### src/rtl/receiver_arbiter.sv
// receiver_arbiter
//   Buffered, fair front end for a node's incoming instruction traffic. Three per-source FIFOs
//   (right, left, self) feed a round-robin arbiter that loads one instruction at a time into an
//   output register. The output register is handed to the processing unit over a valid/ack
//   handshake. Pushes to a full FIFO are dropped and counted in a saturating counter.
//
// Ports
//   clk           system clock, rising-edge
//   reset         synchronous, active-high reset; dominates everything on the same edge
//   check_r/l/s   push strobes for the right/left/self instruction inputs
//   in_sig_*      instruction data per source
//   sig_ack       processing unit consumes selected_sig this cycle
//   selected_sig  instruction presented to the processing unit
//   sig_alert     selected_sig and s are valid
//   s             source of selected_sig: 00 right, 01 left, 10 self, 11 none
//   fifo_full     per-source full flags: [0] right, [1] left, [2] self
//   drop_count    saturating count of dropped pushes
module receiver_arbiter #(
    parameter int unsigned DEPTH = 4,
    parameter int unsigned WIDTH = 32,
    parameter int unsigned CNT_W = 8
) (
    input  logic             clk,
    input  logic             reset,
    input  logic             check_r,
    input  logic             check_l,
    input  logic             check_s,
    input  logic [WIDTH-1:0] in_sig_right,
    input  logic [WIDTH-1:0] in_sig_left,
    input  logic [WIDTH-1:0] in_sig_self,
    input  logic             sig_ack,
    output logic [WIDTH-1:0] selected_sig,
    output logic             sig_alert,
    output logic [1:0]       s,
    output logic [2:0]       fifo_full,
    output logic [CNT_W-1:0] drop_count
);

    localparam int unsigned NSRC = 3;
    localparam int unsigned AW   = (DEPTH > 1) ? $clog2(DEPTH) : 1;
    localparam logic [AW:0]      FullCnt = (AW + 1)'(DEPTH);
    localparam logic [CNT_W+1:0] MaxDrop = {2'b00, {CNT_W{1'b1}}};

    typedef enum logic {StEmpty, StValid} state_e;

    // FIFO storage and bookkeeping. Count is one bit wider than the pointers so full and empty
    // stay distinguishable when the pointers coincide.
    logic [WIDTH-1:0] r_mem  [NSRC][DEPTH];
    logic [AW-1:0]    r_wptr [NSRC];
    logic [AW-1:0]    r_rptr [NSRC];
    logic [AW:0]      r_cnt  [NSRC];
    logic [NSRC-1:0]  r_full;

    // Output register and arbiter state
    state_e           r_state;
    logic [WIDTH-1:0] r_sel;
    logic [1:0]       r_s;
    logic [1:0]       r_last;
    logic [CNT_W-1:0] r_drop;

    logic [NSRC-1:0]  w_check;
    logic [WIDTH-1:0] w_in       [NSRC];
    logic [NSRC-1:0]  w_nonempty;
    logic [NSRC-1:0]  w_push_ok;
    logic [NSRC-1:0]  w_drop;
    logic [NSRC-1:0]  w_pop;
    logic [AW:0]      w_cnt_next [NSRC];
    logic             w_load;
    logic             w_grant_vld;
    logic [1:0]       w_grant;
    logic [1:0]       w_cand;
    logic [WIDTH-1:0] w_head;
    logic [CNT_W+1:0] w_drop_sum;
    logic [CNT_W-1:0] w_drop_next;

    function automatic logic [1:0] rr_next(input logic [1:0] cur);
        return (cur == 2'd2) ? 2'd0 : cur + 2'd1;
    endfunction

    assign w_check = {check_s, check_l, check_r};
    assign w_in[0] = in_sig_right;
    assign w_in[1] = in_sig_left;
    assign w_in[2] = in_sig_self;

    // Full test uses the pre-edge count, so a pop on the same edge cannot rescue a push.
    always_comb begin
        for (int i = 0; i < NSRC; i++) begin
            w_nonempty[i] = (r_cnt[i] != '0);
            w_push_ok[i]  = w_check[i] && (r_cnt[i] != FullCnt);
            w_drop[i]     = w_check[i] && (r_cnt[i] == FullCnt);
        end
    end

    // Round-robin search starting at the source after the last grant.
    always_comb begin
        w_grant_vld = 1'b0;
        w_grant     = 2'd0;
        w_cand      = rr_next(r_last);
        for (int k = 0; k < NSRC; k++) begin
            if (!w_grant_vld && w_nonempty[w_cand]) begin
                w_grant_vld = 1'b1;
                w_grant     = w_cand;
            end
            w_cand = rr_next(w_cand);
        end
    end

    assign w_load = ((r_state == StEmpty) || sig_ack) && w_grant_vld;
    assign w_head = r_mem[w_grant][r_rptr[w_grant]];

    always_comb begin
        for (int i = 0; i < NSRC; i++) begin
            w_pop[i]      = w_load && (w_grant == 2'(i));
            w_cnt_next[i] = r_cnt[i];
            if (w_push_ok[i] && !w_pop[i]) begin
                w_cnt_next[i] = r_cnt[i] + 1'b1;
            end else if (!w_push_ok[i] && w_pop[i]) begin
                w_cnt_next[i] = r_cnt[i] - 1'b1;
            end
        end
    end

    // Up to three drops per edge, saturating.
    always_comb begin
        w_drop_sum = {2'b00, r_drop} + (CNT_W + 2)'(w_drop[0]) + (CNT_W + 2)'(w_drop[1])
                   + (CNT_W + 2)'(w_drop[2]);
        w_drop_next = (w_drop_sum > MaxDrop) ? {CNT_W{1'b1}} : w_drop_sum[CNT_W-1:0];
    end

    // Storage carries no reset; pointers and counts define what is valid.
    always_ff @(posedge clk) begin
        for (int i = 0; i < NSRC; i++) begin
            if (w_push_ok[i]) begin
                r_mem[i][r_wptr[i]] <= w_in[i];
            end
        end
    end

    always_ff @(posedge clk) begin
        if (reset) begin
            for (int i = 0; i < NSRC; i++) begin
                r_wptr[i] <= '0;
                r_rptr[i] <= '0;
                r_cnt[i]  <= '0;
            end
            r_full <= '0;
        end else begin
            for (int i = 0; i < NSRC; i++) begin
                if (w_push_ok[i]) begin
                    r_wptr[i] <= r_wptr[i] + 1'b1;
                end
                if (w_pop[i]) begin
                    r_rptr[i] <= r_rptr[i] + 1'b1;
                end
                r_cnt[i]  <= w_cnt_next[i];
                r_full[i] <= (w_cnt_next[i] == FullCnt);
            end
        end
    end

    // Output register FSM. r_last resets to self so right has first priority.
    always_ff @(posedge clk) begin
        if (reset) begin
            r_state <= StEmpty;
            r_sel   <= '0;
            r_s     <= 2'b11;
            r_last  <= 2'd2;
            r_drop  <= '0;
        end else begin
            r_drop <= w_drop_next;
            unique case (r_state)
                StEmpty: begin
                    if (w_load) begin
                        r_sel   <= w_head;
                        r_s     <= w_grant;
                        r_last  <= w_grant;
                        r_state <= StValid;
                    end
                end
                StValid: begin
                    if (w_load) begin
                        r_sel  <= w_head;
                        r_s    <= w_grant;
                        r_last <= w_grant;
                    end else if (sig_ack) begin
                        // Retire with nothing queued; data holds its last value.
                        r_s     <= 2'b11;
                        r_state <= StEmpty;
                    end
                end
                default: r_state <= StEmpty;
            endcase
        end
    end

    assign selected_sig = r_sel;
    assign sig_alert    = (r_state == StValid);
    assign s            = r_s;
    assign fifo_full    = r_full;
    assign drop_count   = r_drop;

endmodule

### config.mk
export PLATFORM = ihp-sg13g2
export DESIGN_NAME = receiver_arbiter
export DESIGN_NICKNAME = d
export VERILOG_FILES = /design/src/rtl/receiver_arbiter.sv
export SDC_FILE = /design/constraint.sdc
export NUM_CORES = 1
export LEC_CHECK = 0
export ABC_AREA = 1
export BUFFER_PORTS_ARGS = -buffer_cell sg13g2_buf_1
export CAP_MARGIN = 0
export CORE_MARGIN = 22
export CORE_UTILIZATION = 55
export CTS_CLUSTER_DIAMETER = 200
export DETAILED_ROUTE_END_ITERATION = 10
export GPL_TIMING_DRIVEN = 1
export PLACE_DENSITY = 0.84
export SLEW_MARGIN = 5
export SYNTH_ARGS = -nofsm -noshare
export SYNTH_HDL_FRONTEND = slang
export SYNTH_SLANG_ARGS = --single-unit
### constraint.sdc
create_clock -name clk -period 4.9 [get_ports clk]
set_input_delay 0.98 -clock clk [delete_from_list [all_inputs] [get_ports clk]]
set_output_delay 0.98 -clock clk [all_outputs]
set_load 0.02 [all_outputs]
==> results of run 1 <==
-- registers in the layout (all words and copies together) (netlist names) --
signal and count:
selected_sig 32, r_cnt 9, r_rptr 6, r_wptr 6, drop_count 8, r_mem 384
fifo_full 3, r_last 2, s 2, sig_alert 1
-- worst min-delay path: cells and delay by family, from the launching register on --
family / cells / cell delay (ps)
simple gates: 1 / 40
flops: 1 / 170
compound gates: 1 / 40
-- kinds of logic after synthesis --
family          Yosys count
buf+inv                 334
compound gates          479
xor+xnor                 22
other cells               1
simple gates           1261
flops                   453
-- power breakdown --
group          internal (mW)  switching [mW]  total (mW)
Combinational           1.94            3.28        5.22
Clock                   2.40            1.15        3.55
Sequential              7.24           0.591        7.84
-- per-layer routing --
| metal | up-vias | global-route usage | routed length [um] |
|---|---|---|---|
| Metal5 | - | 0 | 89 |
| Metal4 | 6 | 0.00416 | 4890 |
| Metal3 | 757 | 0.170 | 37000 |
| Metal2 | 8969 | 0.289 | 45400 |
| Metal1 | 9811 | - | - |
-- cells in the mapped netlist, types with 9 or more instances --
| cell type | number | area (um2) |
|---|---|---|
| buf_1 | 133 | 965 |
| a21oi_1 | 49 | 445 |
| buf_2 | 13 | 118 |
| buf_16 | 10 | 454 |
| nand2_2 | 11 | 120 |
| xnor2_1 | 16 | 232 |
| nand3b_1 | 93 | 1180 |
| nand3_1 | 344 | 3120 |
| nor2_2 | 10 | 109 |
| and2_1 | 34 | 308 |
| o21ai_1 | 429 | 3890 |
| nor2_1 | 23 | 167 |
| buf_4 | 9 | 131 |
| inv_1 | 135 | 735 |
| nand2b_2 | 10 | 145 |
| dfrbpq_1 | 453 | 22200 |
| nand2b_1 | 150 | 1360 |
| nand2_1 | 564 | 4090 |
| buf_8 | 30 | 708 |
-- worst max path at each step --
stage	start	end	slack, ps	cells after the start
6_report	r_last[1]	selected_sig[28]	1750	21
5_1_grt	r_last[1]	selected_sig[25]	1570	20
2_1_floorplan	check_r	drop_count[0]	2690	15
3_5_place_dp	r_last[1]	selected_sig[25]	1950	21
3_3_place_gp	r_last[1]	selected_sig[25]	2160	20
4_1_cts	r_last[1]	selected_sig[28]	1850	21
-- area by class of cell --
cell class,count,area [um2],share of cell area
tie,453,3290,0.0679
clock buffer,82,3680,0.0760
timing repair buffer,406,2950,0.0609
multi-input combinational,1762,15500,0.320
sequential,453,22200,0.459
inverter,139,782,0.0162
-- metrics by stage --
| step | hold WS [ps] | area [um2] |
|---|---|---|
| after detailed placement | 279 | 44700 |
| after floorplan | 266 | 44100 |
| after CTS | 287 | 48400 |
| after global placement | 275 | 44700 |
| final | 285 | 48400 |
| after global routing | 297 | 48400 |
==> impl_metrics.ini, run 1 <==
[timing]
maxSlewHeadroom = 0.834
setup_ws_ps = 1750
fin_worst_skew_ps = 11.7
drv_fanout = 1
hold_violations = 0
period_minus_slack_ps = 3150
slew_viol_final = 0
period_share = 0.643
max_freq_mhz = 317
tightest_slew_ps = 415
final-setup-viol-count = 0
tns_ps = 0
grt_setup_unrepaired = no

[finish]
antenna_cells = 0
fin_nets = 3391
layout-drive-gt1-share = 0.0370
nFillCells = 3471
fin_util = 0.662
final_cell_mix = nand2_1, dfrbpq_1, tiehi, o21ai_1, buf_1
final_common_cell = nand2_1
syn_to_final_growth_pct = 18.4
instances_no_fill = 3295

[min_path]
worstHoldStart = r_mem[2][87]
hold-path-endpoint = r_mem[2][87]
min-delay-path-class = reg2reg
whs_path_depth = 2

[critical_path]
worstPathMaxFanout = 8
start_kind = register
worstPathCellList = buf_1, nor2_2, nand2_1, nand2_2, nor2b_2, nand3_1, nor2b_1, nor2b_2, nand3_1, nand2_2, buf_1, buf_1, buf_1, buf_1, buf_1, buf_1, nand2b_1, nand3_1, nand3_1, nand3_1, a21oi_1
worst-path-buf-inv = 7
crit_arrival_ps = 3430
r2r_start = r_last[1]
worstSetupPathType = reg2reg
rr_endpoint = selected_sig[28]
cp-end-kind = register
required_ps = 5180
cpMostUsedCell = buf_1
cp_slowest_stage_delay_ps = 220
r2r_slack_ps = 1750
cp_slowest_cell = buf_1
rr_worst_depth = 21
critical_path.top_delay_family = simple AND/OR/NAND/NOR gates

[synth]
synth_comb_area_leader = simple AND/OR/NAND/NOR gates
synth-warning-count = 4
syn_area_um2 = 40900
yosysSeqAreaShare = 0.543
synth-main-ff-cell = dfrbpq_1
ys_ff_latch = 453
synth_compound_area_frac = 0.106
syn_avg_cell_area_um2 = 16.0
synth_mux_area_frac = 0
synth-xor-area-share = 0.00782
synthCells = 2550
synthSimpleGateAreaFrac = 0.265
synth_cell_types = 30

[floorplan]
rows = 71
nWellTaps = 0
core_um2 = 73000
die-area_um2 = 100000
fp.dieW_um = 317
die_h_um = 317
pin_count = 148
start_util = 0.559

[power]
total_power_mw = 16.6
p_leak_nw = 1850
powerDensity_nw_per_um2 = 343
vdd_drop_max_uv = 9690

[drt]
drc_errors = 0
avgViaCountPerCell = 5.93
wl_per_cell_um = 26.5
ant_nets = 0
first_pass_iters = 7
first_iter_violations = 1223
num_vias = 19500
wirelength_um = 87300

[clock_tree]
cts_tree = done
cts_buffers = 74
cts_max_path_buffers = 3
cts_setup_buffers = 0
clockRootBuffer = buf_8
clock_latency_ps = 410
cts.sinks = 453
clk_pin_slew_ps = 30
holdBufCountCts = 0
ctsResizeCount = 0
h-tree-depth = 4

[global_routing]
grt_usage = 0.113
grt_pass1_wl_um = 134000
antenna_found_initial = 0
grt_max_degree = 17
overflow = 0
grt_pass1_vias = 19200

[place]
place_ws_ps = 1950
hpwl_um = 68400
dp_cells = 3213
port_buffers = 147
globalplace.congestion = 0.510

[flow_run]
drv_cap = 0

[outcome]
violations = max-fanout violations
status = finished with violations
Power figures use the tool's default switching activity.
==> inputs of run 2 (changes only) <==
- CORE_UTILIZATION: 55 -> 54
- PLACE_DENSITY: 0.84 -> 0.86
- clock period: 4.9 -> 2.9 ns (I/O delays scaled with it)
==> run 2 against run 1 <==
The run still ends with max-fanout violations unresolved; maximum frequency rose by 14%; setup slack worse by 1600 ps; final cell count rose by 0.88%; clock skew decreased by 5.3 ps; hold slack about the same; first-iteration DRC count is 8.2% higher; total power grew 70%; combinational power grew 72%; die area grew 1.6%; highest routed layer unchanged.
==> impl_metrics.ini, run 2 (synthesis results as in run 1) <==
[global_routing]
grt-busiest-layer = Metal2
grt_max_degree = 17
grtUsagemetal2 = 0.300
metal4_usage = 0.00530
use_metal3 = 0.168
grt_usage = 0.115
grt_pass1_wl_um = 139000
antenna_found_initial = 0
overflow = 0
grt_pass1_vias = 19300

[timing]
slew_viol_final = 0
final-setup-viol-count = 0
setup_ws_ps = 138
period_share = 0.952
max_freq_mhz = 362
period_minus_slack_ps = 2760
tightest_slew_ps = 528
whs_ps = 286
hold_violations = 0
drv_fanout = 1
maxSlewHeadroom = 0.790
fin_worst_skew_ps = 6.43
grt_setup_unrepaired = no
tns_ps = 0

[finish]
fin_util = 0.652
syn_to_final_growth_pct = 19.2
final_cell_mix = nand2_1, dfrbpq_1, tiehi, o21ai_1, buf_1
layout-drive-gt1-share = 0.0451
antenna_cells = 0
fin_nets = 3420
largest_reg_flops = 384
final_common_cell = nand2_1
multi_input_area_um2 = 15500
nFillCells = 3554
register_area_um2 = 22200

[clock_tree]
clock_latency_ps = 400
clockRootBuffer = buf_8
cts_max_path_buffers = 3
holdBufCountCts = 0
cts_buffers = 74
h-tree-depth = 4
cts.sinks = 453
cts_tree = done
clk_pin_slew_ps = 30

[power]
p_leak_nw = 1940
vdd_drop_max_uv = 15000
powerDensity_nw_per_um2 = 581
total_power_mw = 28.3

[floorplan]
fp.dieW_um = 319
core_um2 = 74700
nWellTaps = 0
pin_count = 148
die_h_um = 319
rows = 72
start_util = 0.547
die-area_um2 = 102000

[critical_path]
worstPathMaxFanout = 8
cp-end-kind = register
start_kind = register
crit_arrival_ps = 3040
cp-startpoint = r_last[1]
r2r_start = r_last[1]
required_ps = 3180
worstSetupPathType = reg2reg

[place]
globalplace.congestion = 0.564
port_buffers = 147
place_ws_ps = 185
hpwl_um = 72200

[drt]
wirelength_um = 91600
drc_errors = 0
first_iter_violations = 1323
first_pass_iters = 5
num_vias = 20100
wl_per_cell_um = 27.6
ant_nets = 0
avgViaCountPerCell = 6.05

[min_path]
min-delay-path-class = reg2reg
worstHoldStart = r_mem[0][11]

[outcome]
status = finished with violations
violations = max-fanout violations

[flow_run]
drv_cap = 0
[run 2: cell types whose count changed in the layout (fill, tap and decap cells not counted), sizes merged]
cell	delta
buf	+29
[run 2: critical path, stage by stage, from the launching register on]
cell and delay [ps]:
dfrbpq_1 240, buf_1 150, nor2_2 90, nand2_1 50, nand3_1 150, nand3_1 140
nor2b_2 60, nor2_2 180, buf_1 200, nand2_2 100, nor2b_1 140, nor2_2 110
inv_1 240, buf_2 220, buf_1 160, nand3_1 130, nand3_1 100, and2_1 120
a21oi_1 70
[run 2: cell type report]
cell class / instances / share of cell area
repair buffers: 435 / 0.0667
inverters: 139 / 0.0161
multi-input cells: 1762 / 0.318
clock buffers: 82 / 0.0755
flip-flops and latches: 453 / 0.456
tie cells: 453 / 0.0675
[run 2: layer usage]
metal	share of wire	routed length (um)	vias up
Metal1	-	-	9871
Metal2	0.52	48100	9298
Metal3	0.41	37600	932
Metal4	0.065	5920	18
Metal5	0.0011	103	-
[run 2: final timing paths]
| check | end | slack [ps] | cells after the start |
|---|---|---|---|
| worst max-delay path | selected_sig[8] | 140 | 18 |
| worst min-delay path | r_mem[0][11] | 290 | 2 |
| worst max register to register | selected_sig[8] | 140 | 18 |
| worst min register to register | r_mem[0][11] | 290 | 2 |
[run 2: timing repair]
action | 4_1_cts | 5_1_grt
gates resized for setup | 0 | 7
setup buffers | 0 | 5
endpoints found under the setup margin | 0 | 8
endpoints found under the hold margin | 0 | 0
[run 2: where the power goes]
part / internal (mW) / switching (mW)
Combinational: 3.39 / 5.57
Clock: 4.06 / 1.94
Sequential: 12.2 / 1.10
Total: 19.7 / 8.62
[run 2: through the flow]
step	instance area (um2)	instances
after floorplan	44100	3002
after global placement	44900	3236
after detailed placement	45000	3237
after CTS	48600	3319
after global routing	48700	3324
final	48700	3324
==> inputs of run 3 (changes only) <==
- MAX_ROUTING_LAYER: not set -> Metal4
==> run 3 against run 2 <==
The run still ends with max-fanout violations unresolved; clock power hardly changed; non-clock buffer count stayed put; sequential cell count stayed put; sequential share of layout area stayed put; cell area stayed put; count of clock-buffer cells in the layout stayed put.
==> impl_metrics.ini, run 3 (synthesis results as in run 1) <==
[critical_path]
rr_worst_depth = 17
worst-path-buf-inv = 5
r2r_slack_ps = 160
crit_cells = 17
required_ps = 3180
crit_arrival_ps = 3010
worstSetupPathType = reg2reg
cp_slowest_stage_delay_ps = 240
worstPathMaxFanout = 8
r2r_start = r_last[1]
cp-end-kind = register
critical_path.top_delay_family = simple AND/OR/NAND/NOR gates
start_kind = register
cp_slowest_cell = dfrbpq_1
worstPathCellList = buf_1, nor2_2, nand2_1, nand3_1, nand3_1, nor2b_2, nor2_2, buf_1, nand2_2, nor2b_1, nor2_2, inv_1, buf_1, buf_1, nand3_1, nand3_1, a21oi_1
rr_endpoint = selected_sig[29]

[global_routing]
overflow = 0
antenna_found_initial = 0
grt_max_degree = 17
grt_pass1_wl_um = 139000
grt_usage = 0.159
grt_pass1_vias = 19400

[min_path]
hold-path-endpoint = r_mem[2][107]
min-delay-path-class = reg2reg
worstHoldStart = r_mem[2][107]
whs_path_depth = 2

[timing]
grt_setup_unrepaired = no
fin_worst_skew_ps = 7.25
tns_ps = 0
final-setup-viol-count = 0
period_share = 0.943
tightest_slew_ps = 522
maxSlewHeadroom = 0.792
drv_fanout = 1
slew_viol_final = 0
max_freq_mhz = 366
whs_ps = 287
period_minus_slack_ps = 2740
setup_ws_ps = 165
hold_violations = 0

[clock_tree]
clockRootBuffer = buf_8
h-tree-depth = 4
cts_max_path_buffers = 3
clock_latency_ps = 410
clk_pin_slew_ps = 30
cts_buffers = 74
cts.sinks = 453
cts_tree = done
holdBufCountCts = 0

[finish]
syn_to_final_growth_pct = 19.2
final_common_cell = nand2_1
register_area_um2 = 22200
antenna_cells = 0
largest_reg_flops = 384
layout-drive-gt1-share = 0.0451
final_cell_mix = nand2_1, dfrbpq_1, tiehi, o21ai_1, buf_1
fin_nets = 3420
multi_input_area_um2 = 15500
nFillCells = 3554

[power]
powerDensity_nw_per_um2 = 581
vdd_drop_max_uv = 14800
p_int_mw = 19.7
switching_share = 0.304
p_seq_frac = 0.472
p_leak_nw = 1940
power_frac_comb = 0.317
power_switching_mw = 8.61
total_power_mw = 28.3
clkPwrFrac = 0.212

[drt]
first_pass_iters = 6
routed.top_layer = Metal4
ant_nets = 0
avgViaCountPerCell = 6.01
routed-wl-metal4_um = 5720
num_vias = 20000
wl_per_cell_um = 27.5
wl_metal2_um = 48200
drc_errors = 0
dr_wl_metal3_um = 37700
wirelength_um = 91500
first_iter_violations = 1399

[floorplan]
pin_count = 148
fp.dieW_um = 319
start_util = 0.547
rows = 72
die_h_um = 319
core_um2 = 74700
nWellTaps = 0
die-area_um2 = 102000

[place]
globalplace.congestion = 0.707
place_ws_ps = 185
hpwl_um = 72200
port_buffers = 147

[outcome]
violations = max-fanout violations
status = finished with violations

[flow_run]
drv_cap = 0
==> run 3: power groups by stage <==
stage | Sequential (mW) | Combinational, mW | Clock (mW)
floorplan | 13.0 | 6.96 | 0
global placement | 13.3 | 8.27 | 0
detailed placement | 13.4 | 8.61 | 0
CTS | 13.3 | 8.74 | 6.00
global route | 13.5 | 9.79 | 6.22
finish | 13.3 | 8.96 | 5.99
==> run 3: tightest hold or removal path, stage by stage (launching register included) <==
cell and delay [ps]:
dfrbpq_1 170, nand2_1 40, o21ai_1 40
==> run 3: per-stage QoR <==
stage	instance area [um2]	instances	util
after CTS	48600	3319	0.651
final	48700	3324	0.652
after detailed placement	45000	3237	0.602
after global routing	48700	3324	0.652
after floorplan	44100	3002	-
after global placement	44900	3236	0.602
==> run 3: area by class of cell <==
type | instances | area share
clock buffers | 82 | 0.0755
repair buffers | 435 | 0.0667
multi-input cells | 1762 | 0.318
inverters | 139 | 0.0161
flip-flops and latches | 453 | 0.456
tie cells | 453 | 0.0675
==> run 3: worst max path at each step <==
stage,from,to,slack (ps)
2_1_floorplan,check_r,drop_count[0],1090
4_1_cts,r_last[1],selected_sig[19],120
3_5_place_dp,r_last[1],selected_sig[19],180
6_report,r_last[1],selected_sig[29],160
5_1_grt,r_last[1],selected_sig[19],7
3_3_place_gp,r_last[1],selected_sig[5],430
==> run 3: repair_timing <==
item	in CTS	in global routing
setup endpoints to repair	0	8
setup buffers	0	5
resized for setup	0	7
==> run 3: metal layers <==
metal	up-vias	track usage
Metal1	9876	-
Metal4	0	0.00580
Metal5	-	-
Metal3	880	0.168
Metal2	9230	0.300
